[src/rtl/mem_ctrl_pkg.sv]
// Shared state encoding and constants for the MEM-stage memory sequencer.
// Latency: none (declarations only).
// Backpressure: none (declarations only).
package mem_ctrl_pkg;

  typedef enum logic [1:0] {
    IDLE = 2'd0,
    BUSY = 2'd1,
    DONE = 2'd2
  } state_e;

  localparam int TIMEOUT_DEF = 64;

  // Value returned to MEM/WB for stores and for aborted (timed-out) accesses.
  localparam logic [31:0] RDATA_ABORT = 32'h0;

endpackage

[src/rtl/sat_counter.sv]
// Saturating up-counter: counts enabled cycles and sticks at all-ones.
// Latency: count reflects an enabled cycle one clock later.
// Backpressure: none; en_i is sampled every cycle.
module sat_counter #(
  parameter int W = 32
) (
  input  logic         clk_i,
  input  logic         rst_i,
  input  logic         en_i,
  output logic [W-1:0] count_o
);

  logic [W-1:0] count_q, count_d;

  // Next count: increment when enabled unless already saturated.
  always_comb begin
    count_d = count_q;
    if (en_i && (count_q != {W{1'b1}})) begin
      count_d = count_q + W'(1);
    end
  end

  // Count register with synchronous clear.
  always_ff @(posedge clk_i) begin
    if (rst_i) begin
      count_q <= '0;
    end else begin
      count_q <= count_d;
    end
  end

  assign count_o = count_q;

endmodule

[src/rtl/mem_stall_ctrl.sv]
// MEM-stage sequencer: one req/ack memory transaction per load/store, pipeline frozen meanwhile.
// Latency: ack in BUSY cycle N gives N+1 stall cycles, done_o the cycle after; timeout gives TIMEOUT+1.
// Backpressure: stall_o holds PC..EX/MEM until the access completes; mem_req_o held until ack or timeout.
module mem_stall_ctrl
  import mem_ctrl_pkg::*;
#(
  parameter int TIMEOUT = TIMEOUT_DEF,
  parameter int CNT_W   = 32
) (
  input  logic             clk_i,
  input  logic             rst_i,
  input  logic             MemRead_i,
  input  logic             MemWrite_i,
  input  logic [31:0]      addr_i,
  input  logic [31:0]      wdata_i,
  output logic             mem_req_o,
  output logic             mem_we_o,
  output logic [31:0]      mem_addr_o,
  output logic [31:0]      mem_wdata_o,
  input  logic             mem_ack_i,
  input  logic [31:0]      mem_rdata_i,
  output logic             stall_o,
  output logic [31:0]      rdata_o,
  output logic             done_o,
  output logic             err_o,
  output logic [CNT_W-1:0] stall_cnt_o
);

  localparam int TO_W = $clog2(TIMEOUT);
  localparam logic [TO_W-1:0] TO_LAST = TO_W'(TIMEOUT - 1);

  state_e          state_q, state_d;
  logic [TO_W-1:0] to_cnt_q, to_cnt_d;
  logic            req_q, req_d;
  logic            we_q, we_d;
  logic [31:0]     addr_q, addr_d;
  logic [31:0]     wdata_q, wdata_d;
  logic [31:0]     rdata_q, rdata_d;
  logic            err_q, err_d;

  // Next state, latched transaction fields, and the combinational stall/done strobes.
  always_comb begin
    state_d  = state_q;
    to_cnt_d = to_cnt_q;
    req_d    = req_q;
    we_d     = we_q;
    addr_d   = addr_q;
    wdata_d  = wdata_q;
    rdata_d  = rdata_q;
    err_d    = err_q;
    stall_o  = 1'b0;
    done_o   = 1'b0;

    unique case (state_q)
      IDLE: begin
        if (MemRead_i || MemWrite_i) begin
          stall_o  = 1'b1;
          state_d  = BUSY;
          req_d    = 1'b1;
          // Read+write together is treated as a write.
          we_d     = MemWrite_i;
          addr_d   = addr_i;
          wdata_d  = wdata_i;
          to_cnt_d = '0;
        end
      end
      BUSY: begin
        stall_o = 1'b1;
        if (mem_ack_i) begin
          // Ack beats a simultaneous timeout; stores return zero.
          rdata_d = we_q ? RDATA_ABORT : mem_rdata_i;
          req_d   = 1'b0;
          state_d = DONE;
        end else if (to_cnt_q == TO_LAST) begin
          rdata_d = RDATA_ABORT;
          err_d   = 1'b1;
          req_d   = 1'b0;
          state_d = DONE;
        end else begin
          to_cnt_d = to_cnt_q + TO_W'(1);
        end
      end
      DONE: begin
        // Pipeline advances at this edge; the next EX/MEM op is looked at in IDLE.
        done_o  = 1'b1;
        state_d = IDLE;
      end
      default: begin
        state_d = IDLE;
      end
    endcase
  end

  // State and registered outputs; reset abandons any in-flight request.
  always_ff @(posedge clk_i) begin
    if (rst_i) begin
      state_q  <= IDLE;
      to_cnt_q <= '0;
      req_q    <= 1'b0;
      we_q     <= 1'b0;
      addr_q   <= '0;
      wdata_q  <= '0;
      rdata_q  <= '0;
      err_q    <= 1'b0;
    end else begin
      state_q  <= state_d;
      to_cnt_q <= to_cnt_d;
      req_q    <= req_d;
      we_q     <= we_d;
      addr_q   <= addr_d;
      wdata_q  <= wdata_d;
      rdata_q  <= rdata_d;
      err_q    <= err_d;
    end
  end

  sat_counter #(
    .W(CNT_W)
  ) u_stall_cnt (
    .clk_i  (clk_i),
    .rst_i  (rst_i),
    .en_i   (stall_o),
    .count_o(stall_cnt_o)
  );

  assign mem_req_o   = req_q;
  assign mem_we_o    = we_q;
  assign mem_addr_o  = addr_q;
  assign mem_wdata_o = wdata_q;
  assign rdata_o     = rdata_q;
  assign err_o       = err_q;

endmodule

[config.mk]
export PLATFORM = asap7
export DESIGN_NAME = mem_stall_ctrl
export DESIGN_NICKNAME = d
export VERILOG_FILES = /design/src/rtl/mem_ctrl_pkg.sv /design/src/rtl/sat_counter.sv /design/src/rtl/mem_stall_ctrl.sv
export SDC_FILE = /design/constraint.sdc
export NUM_CORES = 1
export LEC_CHECK = 0
export BUFFER_PORTS_ARGS = -buffer_cell BUFx3_ASAP7_75t_R
export CORE_ASPECT_RATIO = 1.25
export CORE_UTILIZATION = 45
export CORNER = BC
export CTS_CLUSTER_SIZE = 30
export DETAILED_ROUTE_END_ITERATION = 7
export HOLD_SLACK_MARGIN = 8.0
export PLACE_DENSITY = 0.76
export SYNTH_ARGS = -nofsm -noshare
export SYNTH_HDL_FRONTEND = slang
export SYNTH_SLANG_ARGS = --single-unit
export TNS_END_PERCENT = 5
[constraint.sdc]
# times in ps, capacitances in fF
create_clock -name clk_i -period 231 [get_ports clk_i]
set_input_delay 46.2 -clock clk_i [delete_from_list [all_inputs] [get_ports clk_i]]
set_output_delay 46.2 -clock clk_i [all_outputs]
set_load 0.5 [all_outputs]
==> insert_results.sql, run 1 <==
INSERT INTO impl_metrics (metric_group, metric, value, unit) VALUES
('setup_path', 'worstSetupEndpointType', 'flip-flop', ''),
('global_route', 'wire_length_of_the_first_global_routing_pass', '3385', 'um'),
('yosys', 'async_set_reset_flop_share_out_of_synthesis', '0', '%'),
('route', 'drtAntennaViolNets', '0', ''),
('global_route', 'number_of_global_route_vias_before_repair', '7110', ''),
('cts', 'ctsHtreeMaxLevel', '4', ''),
('layout', 'multi_input_area', '35.08', 'sq um'),
('timing', 'grt_setup_unrepaired', 'false', ''),
('route', 'drcViolationCount', '0', ''),
('timing', 'max_slew_violation_count', '0', ''),
('route', 'via_per_inst', '6.457', ''),
('timing', 'final.setup.worst_slack', '8.051', 'ps'),
('cts', 'clock_latency_late_sink', '63', 'ps'),
('hold_path', 'holdPathStages', '4', ''),
('floorplan', 'die_area', '247.9', 'sq um'),
('timing', 'count_of_final_hold_check_violations', '0', ''),
('timing', 'report.final.setup_viol', '0', ''),
('cts', 'cts-root-buf', 'BUFx4', ''),
('placed_design', 'placement.setup.worst_slack', '5.423', 'ps'),
('placed_design', 'gp_congestion', '0.5579', ''),
('timing', 'final.min_clock_period', '222.9', 'ps'),
('global_route', 'global_route.overflow_total', '0', ''),
('yosys', 'number_of_synthesis_warnings', '1', ''),
('yosys', 'synth.ff_latch_count', '139', ''),
('layout', 'instances_no_fill', '1161', ''),
('global_route', 'grt_util_all_layers', '10.44', '%'),
('cts', 'clk_pin_slew', '12', 'ps'),
('layout', 'area_growth_syn_to_layout', '46.57', '%'),
('job', 'max_cap_violations', '0', ''),
('floorplan', 'rows', '56', ''),
('power', 'vdd_drop_max', '7.725', 'mV'),
('timing', 'relSlewSlack', '44.12', '%'),
('yosys', 'ys_seq_area_share', '47.74', '%'),
('route', 'first_iter_violations', '183', ''),
('timing', 'skew', '4.680', 'ps'),
('timing', 'maxClockFrequency', '4485', 'MHz'),
('cts', 'cts_sinks', '139', ''),
('floorplan', 'initial_core_util', '45.81', '%'),
('route', 'vias', '7497', ''),
('layout', 'antenna-diode-count', '0', ''),
('layout', 'layout-drive-gt1-share', '53.00', '%'),
('route', 'drt_wl_total', '2152', 'um'),
('timing', 'setup_total_negative_slack', '0', 'ps'),
('yosys', 'synth.avg_cell_area', '0.1298', 'sq um'),
('setup_path', 'setup_crit_path_kind', 'reg2reg', ''),
('floorplan', 'die_h', '17.36', 'um'),
('yosys', 'gate_count_of_the_mapped_netlist', '654', ''),
('layout', 'filler_cells', '895', ''),
('floorplan', 'floorplan.core_area', '185.3', 'sq um'),
('floorplan', 'ioPinCount', '234', ''),
('cts', 'tritoncts_clock_tree', 'built', ''),
('layout', 'leading_cell_type_in_the_layout_fill_and_taps_excluded', 'BUFx3', ''),
('setup_path', 'rr_worst_depth', '6', ''),
('placed_design', 'numPortBuffers', '233', ''),
('floorplan', 'fp.dieW', '14.29', 'um'),
('layout', 'nNetsFinal', '1137', ''),
('cts', 'clockBufferDepth', '2', ''),
('power', 'p_leak', '81.16', 'nW'),
('run_status', 'run_status', 'finished clean', ''),
('placed_design', 'place.detailed.instances', '997', ''),
('yosys', 'yosys.cell_types.count', '36', ''),
('timing', 'worst_slew_pin_slew', '178.8', 'ps'),
('setup_path', 'worst-endpoint-required', '288', 'ps'),
('route', 'drt-pass1-iter-count', '4', ''),
('placed_design', 'place.detailed.hpwl', '1446', 'um'),
('setup_path', 'critical_path.startpoint_type', 'flip-flop', ''),
('yosys', 'postSynthNetCount', '755', ''),
('yosys', 'syn-cell-area', '84.90', 'sq um'),
('hold_path', 'hold_class', 'in2reg', ''),
('layout', 'area.sequential', '40.53', 'sq um'),
('layout', 'layout_common_cells', '272 x BUFx3, 139 x DFFHQNx1, 137 x INVx1', ''),
('setup_path', 'cp_max_fo', '5', ''),
('cts', 'tritoncts.num_buffers', '17', ''),
('yosys', 'ys_dominant_reg_cell', 'DFFHQNx1', ''),
('power', 'power-per-cell-area', '19720', 'mW/mm^2'),
('power', 'fin_total_pwr', '0.002454', 'W'),
('global_route', 'grt_max_degree', '67', ''),
('timing', 'final.period_utilization', '96.51', '%'),
('route', 'routed_length_per_placed_instance', '1.854', 'um'),
('setup_path', 'crit_arrival', '280', 'ps');
==> critical path: stages (launching register included) <==
cell and delay [ps]:
DFFHQNx1 37, OR5x1 47, OR3x1 33, OR5x1 41
OR3x1 28, XNOR2x1 18, AND2x4 14
==> logic make-up after synthesis <==
group	count (synthesis)	share of synthesized area, %
AO/OA/AOI/OAI	186	23.70
XOR/XNOR	12	2.301
buffers and inverters	182	10.94
flip-flops	139	47.74
AND/OR/NAND/NOR	135	15.32
==> what timing repair did <==
action / in CTS / in global routing
pin swaps: 1 / 0
setup buffers: 1 / 1
resized for setup: 0 / 1
hold buffers: 129 / 1
endpoints found under the hold margin: 103 / 1
endpoints found under the setup margin: 1 / 1
==> sequential cells by signal, indices dropped and copies added (netlist names) <==
name	cells
err_o	1
rdata_o	32
u_stall_cnt.count_o	32
mem_wdata_o	32
to_cnt_q	6
mem_we_o	1
mem_req_o	1
mem_addr_o	32
state_q	2
==> path summary, 6_finish.rpt <==
check                               from                 endpoint  slack (ps)
hold reg to reg               rdata_o[4]               rdata_o[4]          46
setup / recovery  u_stall_cnt.count_o[4]  u_stall_cnt.count_o[25]           8
setup reg to reg  u_stall_cnt.count_o[4]  u_stall_cnt.count_o[25]           8
hold / removal                MemWrite_i                 mem_we_o          13
==> area by class of cell <==
class,instances,area share [%]
Timing Repair Buffer,405,27.09
Clock inverter,10,0.7264
Sequential cell,139,32.57
Multi-Input combinational cell,333,28.19
Tap cell,112,2.624
Inverter,140,4.956
Clock buffer,22,3.843
==> power by group <==
| part | leakage, nW | switching, W | internal [W] |
|---|---|---|---|
| registers | 22.6 | 0.0000184 | 0.000987 |
| logic | 53.3 | 0.000172 | 0.000266 |
| clock network | 5.31 | 0.000396 | 0.000614 |
| total | 81.2 | 0.000586 | 0.00187 |
==> Yosys cell counts (2+ instances only) <==
cell type | instances | area (sq um)
AND2x2 | 16 | 1.400
AND3x1 | 21 | 1.837
AND4x1 | 6 | 0.6124
AO21x1 | 69 | 6.036
AO22x1 | 32 | 4.199
AOI21x1 | 3 | 0.3499
BUFx2 | 40 | 2.916
DFFHQNx1 | 139 | 40.53
INVx1 | 139 | 6.080
NAND2x1 | 17 | 1.487
NOR2x1 | 14 | 1.225
NOR3x1 | 3 | 0.4811
OA211x2 | 68 | 7.932
OA21x2 | 6 | 0.6124
OAI21x1 | 6 | 0.6998
OR2x2 | 7 | 0.6124
OR3x1 | 12 | 1.050
OR3x2 | 2 | 0.2041
OR4x1 | 20 | 2.041
OR4x2 | 2 | 0.2333
OR5x1 | 8 | 0.9331
XNOR2x1 | 2 | 0.3499
XNOR2x2 | 9 | 1.443
==> per-layer routing <==
| layer | up-vias | wire length [um] | GRT usage, % |
|---|---|---|---|
| M1 | 2967 | - | - |
| M2 | 3829 | 783 | 22.51 |
| M3 | 538 | 1013 | 20.74 |
| M4 | 163 | 214 | 3.555 |
| M5 | 0 | 140 | 4.440 |
| M6 | 0 | 0 | 0 |
| M7 | - | 0 | 0 |
==> stage by stage <==
stage | util [%] | area, sq um | hold WS (ps)
5_1_grt | 67.14 | 124.4 | 10.80
2_1_floorplan | - | 84.90 | 37.58
6_report | 67.14 | 124.4 | 13.04
4_1_cts | 67.05 | 124.3 | 8.144
3_5_place_dp | 58.86 | 109.1 | 45.14
3_3_place_gp | 58.86 | 109.1 | 45.29
Note: power is estimated with default switching activity, not from simulation.
==> inputs of run 2 (changes only) <==
--- a/config.mk
+++ b/config.mk
@@ -15,2 +15,3 @@
 export PLACE_DENSITY = 0.76
+export REMOVE_ABC_BUFFERS = 1
 export SYNTH_ARGS = -nofsm -noshare
--- a/constraint.sdc
+++ b/constraint.sdc
@@ -4,2 +4,2 @@
 set_output_delay 46.2 -clock clk_i [all_outputs]
-set_load 0.5 [all_outputs]
+set_load 5 [all_outputs]
==> insert_results.sql, run 2 (synthesis gave the netlist of run 1 again) <==
INSERT INTO impl_metrics (metric_group, metric, value, unit) VALUES
('floorplan', 'fp.dieW', '14.29', 'um'),
('route', 'drcViolationCount', '0', ''),
('layout', 'leading_cell_type_in_the_layout_fill_and_taps_excluded', 'BUFx3', ''),
('layout', 'layout_common_cells', '270 x BUFx3, 138 x DFFHQNx1, 137 x INVx1', ''),
('route', 'highest_metal_layer_with_signal_wires', 'M5', ''),
('power', 'p_leak', '81.08', 'nW'),
('setup_path', 'cp_max_fo', '6', ''),
('setup_path', 'setup_crit_path_kind', 'reg2reg', ''),
('hold_path', 'holdPathStages', '4', ''),
('route', 'routedLengthm2', '761', 'um'),
('global_route', 'grt_util_all_layers', '10.73', '%'),
('setup_path', 'worst-endpoint-required', '289', 'ps'),
('route', 'via_per_inst', '6.405', ''),
('timing', 'count_of_final_hold_check_violations', '0', ''),
('route', 'drt_wl_total', '2214', 'um'),
('route', 'first_iter_violations', '204', ''),
('setup_path', 'rr_startpoint', 'u_stall_cnt.count_o[11]', ''),
('floorplan', 'ioPinCount', '234', ''),
('layout', 'filler_cells', '880', ''),
('setup_path', 'crit_chain', 'OR4x2, OR4x1, OR4x1, OR3x2, OR3x1, OA211x2', ''),
('cts', 'tritoncts_clock_tree', 'built', ''),
('cts', 'cts_sinks', '139', ''),
('timing', 'relSlewSlack', '54.07', '%'),
('floorplan', 'rows', '56', ''),
('placed_design', 'numPortBuffers', '233', ''),
('layout', 'nNetsFinal', '1135', ''),
('placed_design', 'gp_congestion', '0.5606', ''),
('route', 'routed-wl-m4', '242', 'um'),
('setup_path', 'critical_path.startpoint_type', 'flip-flop', ''),
('setup_path', 'reg2reg_slack', '9', 'ps'),
('global_route', 'number_of_global_route_vias_before_repair', '7113', ''),
('timing', 'final.period_utilization', '95.94', '%'),
('route', 'routed_length_per_placed_instance', '1.910', 'um'),
('power', 'power-per-cell-area', '20740', 'mW/mm^2'),
('cts', 'clock_latency_late_sink', '62', 'ps'),
('layout', 'layout-drive-gt1-share', '53.01', '%'),
('global_route', 'grt_max_degree', '67', ''),
('timing', 'grt_setup_unrepaired', 'false', ''),
('run_status', 'run_status', 'finished clean', ''),
('setup_path', 'worst_path_dominant_cell_family', 'simple AND/OR/NAND/NOR gates', ''),
('cts', 'clockBufferDepth', '2', ''),
('floorplan', 'die_area', '247.9', 'sq um'),
('setup_path', 'capture_point_of_the_worst_reg_to_reg_path', 'u_stall_cnt.count_o[28]', ''),
('route', 'vias', '7423', ''),
('route', 'dr_wl_m3', '1100', 'um'),
('power', 'vdd_drop_max', '6.228', 'mV'),
('setup_path', 'worstSetupEndpointType', 'flip-flop', ''),
('job', 'max_cap_violations', '0', ''),
('route', 'drt-pass1-iter-count', '4', ''),
('setup_path', 'crit_arrival', '279', 'ps'),
('timing', 'setup_total_negative_slack', '0', 'ps'),
('layout', 'antenna-diode-count', '0', ''),
('layout', 'area_growth_syn_to_layout', '46.63', '%'),
('timing', 'report.final.setup_viol', '0', ''),
('placed_design', 'place.detailed.hpwl', '1500', 'um'),
('timing', 'maxClockFrequency', '4512', 'MHz'),
('hold_path', 'timing.hold.worst.start', 'MemWrite_i', ''),
('timing', 'max_slew_violation_count', '0', ''),
('floorplan', 'die_h', '17.36', 'um'),
('setup_path', 'worst_path_largest_cell_delay', '40', 'ps'),
('floorplan', 'initial_core_util', '45.81', '%'),
('global_route', 'wire_length_of_the_first_global_routing_pass', '3444', 'um'),
('setup_path', 'rr_worst_depth', '6', ''),
('timing', 'skew', '4.199', 'ps'),
('global_route', 'global_route.overflow_total', '0', ''),
('cts', 'tritoncts.num_buffers', '17', ''),
('cts', 'cts-root-buf', 'BUFx4', ''),
('layout', 'final_core_utilization', '67.16', '%'),
('floorplan', 'floorplan.core_area', '185.3', 'sq um'),
('cts', 'ctsHtreeMaxLevel', '4', ''),
('setup_path', 'cp_common_cell', 'OR4x1', ''),
('hold_path', 'hold_class', 'in2reg', ''),
('cts', 'clk_pin_slew', '12', 'ps'),
('setup_path', 'crit_path_top_delay_cell', 'OR4x2', ''),
('route', 'drtAntennaViolNets', '0', ''),
('timing', 'final.min_clock_period', '221.6', 'ps'),
('timing', 'worst_slew_pin_slew', '147.0', 'ps'),
('setup_path', 'critPathBufInv', '0', ''),
('hold_path', 'whs_endpoint', 'mem_we_o', '');
==> run 2: cell count changes in the layout (fill, tap and decap cells not counted) <==
cell      change
DFFHQNx2      +1
BUFx2         +1
DFFHQNx1      -1
BUFx12        +1
BUFx3         -2
INVx3         -3
BUFx4f        +3
INVx6         -2
==> run 2: layer usage <==
layer	vias up	global-route usage (%)
M1	2963	-
M2	3805	22.24
M3	512	22.40
M4	143	4.152
M5	0	3.566
M6	0	0
M7	-	0
==> run 2: tightest hold or removal path, stage by stage <==
cell and delay, ps:
BUFx3 11, NAND2x1 9, AOI21x1 6, BUFx2 13
==> run 2: what timing repair did <==
item,4_1_cts,5_1_grt
hold buffers,123,7
pin swaps,1,1
endpoints found under the hold margin,103,7
gates cloned,0,0
gates resized for setup,0,2
endpoints found under the setup margin,1,1
setup buffers,1,1
==> run 2: where the power goes <==
part	total, W	internal (W)	switching [W]
logic	0.000534	0.000269	0.000265
registers	0.00101	0.000988	0.0000181
clock network	0.00104	0.000665	0.000376
total	0.00258	0.00192	0.000659
==> run 2: worst max path at each step <==
stage	startpoint	to	slack [ps]	depth (start not counted)
after floorplan	state_q[1]	to_cnt_q[4]	-153	6
after global placement	u_stall_cnt.count_o[11]	u_stall_cnt.count_o[28]	10	6
after detailed placement	u_stall_cnt.count_o[11]	u_stall_cnt.count_o[28]	7	6
after CTS	state_q[1]	stall_o	1	4
after global routing	state_q[0]	stall_o	4	4
final	u_stall_cnt.count_o[11]	u_stall_cnt.count_o[28]	9	6
==> run 2: through the flow <==
stage               power (W)  setup slack, ps  hold slack, ps  cell area (sq um)  std cells
floorplan            0.001335           -152.7           37.58              81.75        612
global placement     0.001508            10.46           45.34              109.0        996
detailed placement   0.001510            7.362           45.18              109.0        996
CTS                  0.002587            1.145           8.135              123.9       1152
global route         0.002638            3.528           10.34              124.5       1159
finish               0.002581            9.384           11.87              124.5       1159
==> run 2: final cells by class <==
type                       count  area, sq um  area share, %
sequential                   139        40.55          32.57
multi-input combinational    333        35.08          28.18
timing repair buffer         403        33.53          26.94
inverter                     140        6.167          4.954
clock buffer                  27        5.438          4.369
tap                          112        3.266          2.624
clock inverter                 5       0.4520         0.3631
==> inputs of run 3 (changes only) <==
PLACE_DENSITY = not set   (was 0.76)
PLACE_DENSITY_LB_ADDON = 0.25   (was not set)
==> insert_results.sql, run 3 (synthesis gave the netlist of run 1 again) <==
INSERT INTO impl_metrics (metric_group, metric, value, unit) VALUES
('run_status', 'run_status', 'finished clean', ''),
('timing', 'max_slew_violation_count', '0', ''),
('setup_path', 'crit_arrival', '283', 'ps'),
('setup_path', 'critPathBufInv', '0', ''),
('setup_path', 'reg2reg_slack', '8', 'ps'),
('power', 'internal_power', '0.001745', 'W'),
('cts', 'ctsHtreeMaxLevel', '4', ''),
('cts', 'tritoncts.num_buffers', '17', ''),
('floorplan', 'rows', '56', ''),
('cts', 'clk_pin_slew', '12', 'ps'),
('route', 'dr_wl_m3', '1153', 'um'),
('setup_path', 'critical_path.startpoint_type', 'flip-flop', ''),
('power', 'power_switching', '0.0007037', 'W'),
('global_route', 'grt_max_degree', '67', ''),
('route', 'routed-wl-m4', '198', 'um'),
('route', 'drtAntennaViolNets', '0', ''),
('route', 'drt_wl_total', '2262', 'um'),
('floorplan', 'die_h', '17.36', 'um'),
('setup_path', 'crit_path_top_delay_cell', 'OR4x2', ''),
('layout', 'nNetsFinal', '1133', ''),
('timing', 'worst_slew_pin_slew', '117.2', 'ps'),
('setup_path', 'cp_common_cell', 'OR4x1', ''),
('route', 'vias', '7510', ''),
('power', 'p_leak', '80.04', 'nW'),
('layout', 'antenna-diode-count', '0', ''),
('timing', 'final.min_clock_period', '223.2', 'ps'),
('power', 'power.share.sequential', '41.0', '%'),
('placed_design', 'gp_congestion', '0.5907', ''),
('floorplan', 'ioPinCount', '234', ''),
('layout', 'area_growth_syn_to_layout', '46.25', '%'),
('hold_path', 'hold_class', 'in2reg', ''),
('route', 'drt-pass1-iter-count', '4', ''),
('placed_design', 'place.detailed.hpwl', '1553', 'um'),
('floorplan', 'die_area', '247.9', 'sq um'),
('timing', 'maxClockFrequency', '4479', 'MHz'),
('cts', 'cts_sinks', '139', ''),
('timing', 'skew', '4.244', 'ps'),
('layout', 'postLayoutCellArea', '124.2', 'sq um'),
('setup_path', 'cp_max_fo', '6', ''),
('timing', 'grt_setup_unrepaired', 'false', ''),
('cts', 'cts-root-buf', 'BUFx4', ''),
('cts', 'clock_latency_late_sink', '62', 'ps'),
('setup_path', 'worstSetupEndpointType', 'flip-flop', ''),
('setup_path', 'crit_chain', 'OR4x2, OR4x1, OR4x1, OR3x2, OR3x1, OA211x2', ''),
('cts', 'clockBufferDepth', '2', ''),
('job', 'max_cap_violations', '0', ''),
('setup_path', 'worst_path_dominant_cell_family', 'simple AND/OR/NAND/NOR gates', ''),
('layout', 'layout-drive-gt1-share', '52.73', '%'),
('timing', 'setup_total_negative_slack', '0', 'ps'),
('route', 'via_per_inst', '6.491', ''),
('timing', 'report.final.setup_viol', '0', ''),
('power', 'power_frac_comb', '21.8', '%'),
('placed_design', 'dpl-instance-area', '109.0', 'sq um'),
('global_route', 'number_of_global_route_vias_before_repair', '7462', ''),
('floorplan', 'floorplan.core_area', '185.3', 'sq um'),
('cts', 'tritoncts_clock_tree', 'built', ''),
('timing', 'relSlewSlack', '63.38', '%'),
('power', 'power_frac_clock', '37.2', '%'),
('setup_path', 'worst_path_largest_cell_delay', '40', 'ps'),
('global_route', 'grt_util_all_layers', '11.07', '%'),
('route', 'drcViolationCount', '0', ''),
('power', 'fin_total_pwr', '0.002449', 'W'),
('placed_design', 'numPortBuffers', '233', ''),
('layout', 'leading_cell_type_in_the_layout_fill_and_taps_excluded', 'BUFx3', ''),
('route', 'routed_length_per_placed_instance', '1.955', 'um'),
('setup_path', 'worst-endpoint-required', '290', 'ps'),
('power', 'vdd_drop_max', '7.180', 'mV'),
('timing', 'count_of_final_hold_check_violations', '0', ''),
('route', 'first_iter_violations', '227', ''),
('layout', 'final_core_utilization', '66.99', '%'),
('power', 'power-per-cell-area', '19720', 'mW/mm^2'),
('route', 'routedLengthm2', '762', 'um'),
('layout', 'layout_common_cells', '266 x BUFx3, 139 x DFFHQNx1, 138 x INVx1', ''),
('global_route', 'global_route.overflow_total', '0', ''),
('global_route', 'wire_length_of_the_first_global_routing_pass', '3568', 'um'),
('timing', 'final.period_utilization', '96.64', '%'),
('power', 'p_sw_share', '28.73', '%'),
('floorplan', 'initial_core_util', '45.81', '%'),
('floorplan', 'fp.dieW', '14.29', 'um'),
('setup_path', 'setup_crit_path_kind', 'reg2reg', '');
[run 3: through the flow]
step / hold slack [ps] / setup slack [ps] / cells
after floorplan: 37.58 / -152.7 / 612
after global placement: 45.31 / 8.890 / 995
after detailed placement: 45.20 / 4.386 / 995
after CTS: 9.954 / 8.929 / 1157
after global routing: 9.685 / 3.810 / 1157
final: 11.11 / 7.754 / 1157
[run 3: repair_timing]
action,CTS,global route
endpoints found under the hold margin,103,0
setup buffers,0,0
hold buffers,130,0
resized for setup,0,0
setup endpoints to repair,0,0
[run 3: final timing paths]
check                                from                 endpoint  cells after the start
setup / recovery  u_stall_cnt.count_o[11]  u_stall_cnt.count_o[28]                      6
hold / removal                      rst_i              to_cnt_q[0]                      3
setup reg to reg  u_stall_cnt.count_o[11]  u_stall_cnt.count_o[28]                      6
hold reg to reg               rdata_o[16]              rdata_o[16]                      2
[run 3: final cells by class]
cell class              instances  area (sq um)
fillers                       864         61.18
well taps                     112         3.266
clock inverters                13         1.939
repair buffers                401         33.48
inverters                     140         6.153
multi-input cells             333         35.08
flip-flops and latches        139         40.53
clock buffers                  19         3.718
[run 3: metal layers]
metal	global-route usage, %	share of wire (%)	vias to the layer above
M1	-	-	2959
M4	3.397	8.8	160
M3	23.71	51	521
M5	5.018	6.5	0
M2	21.83	34	3870
M7	0	0	-
M6	0	0	0
[run 3: power by group through the flow]
stage	Clock [W]	Combinational (W)	Sequential [W]
floorplan	0	0.000302	0.00103
global placement	0	0.000473	0.00103
detailed placement	0	0.000478	0.00103
CTS	0.000918	0.000531	0.00101
global route	0.000950	0.000551	0.00101
finish	0.000911	0.000533	0.00101
[run 3: worst min-delay path: stages]
cell and delay [ps]:
BUFx2 10, BUFx3 18, AOI21x1 8
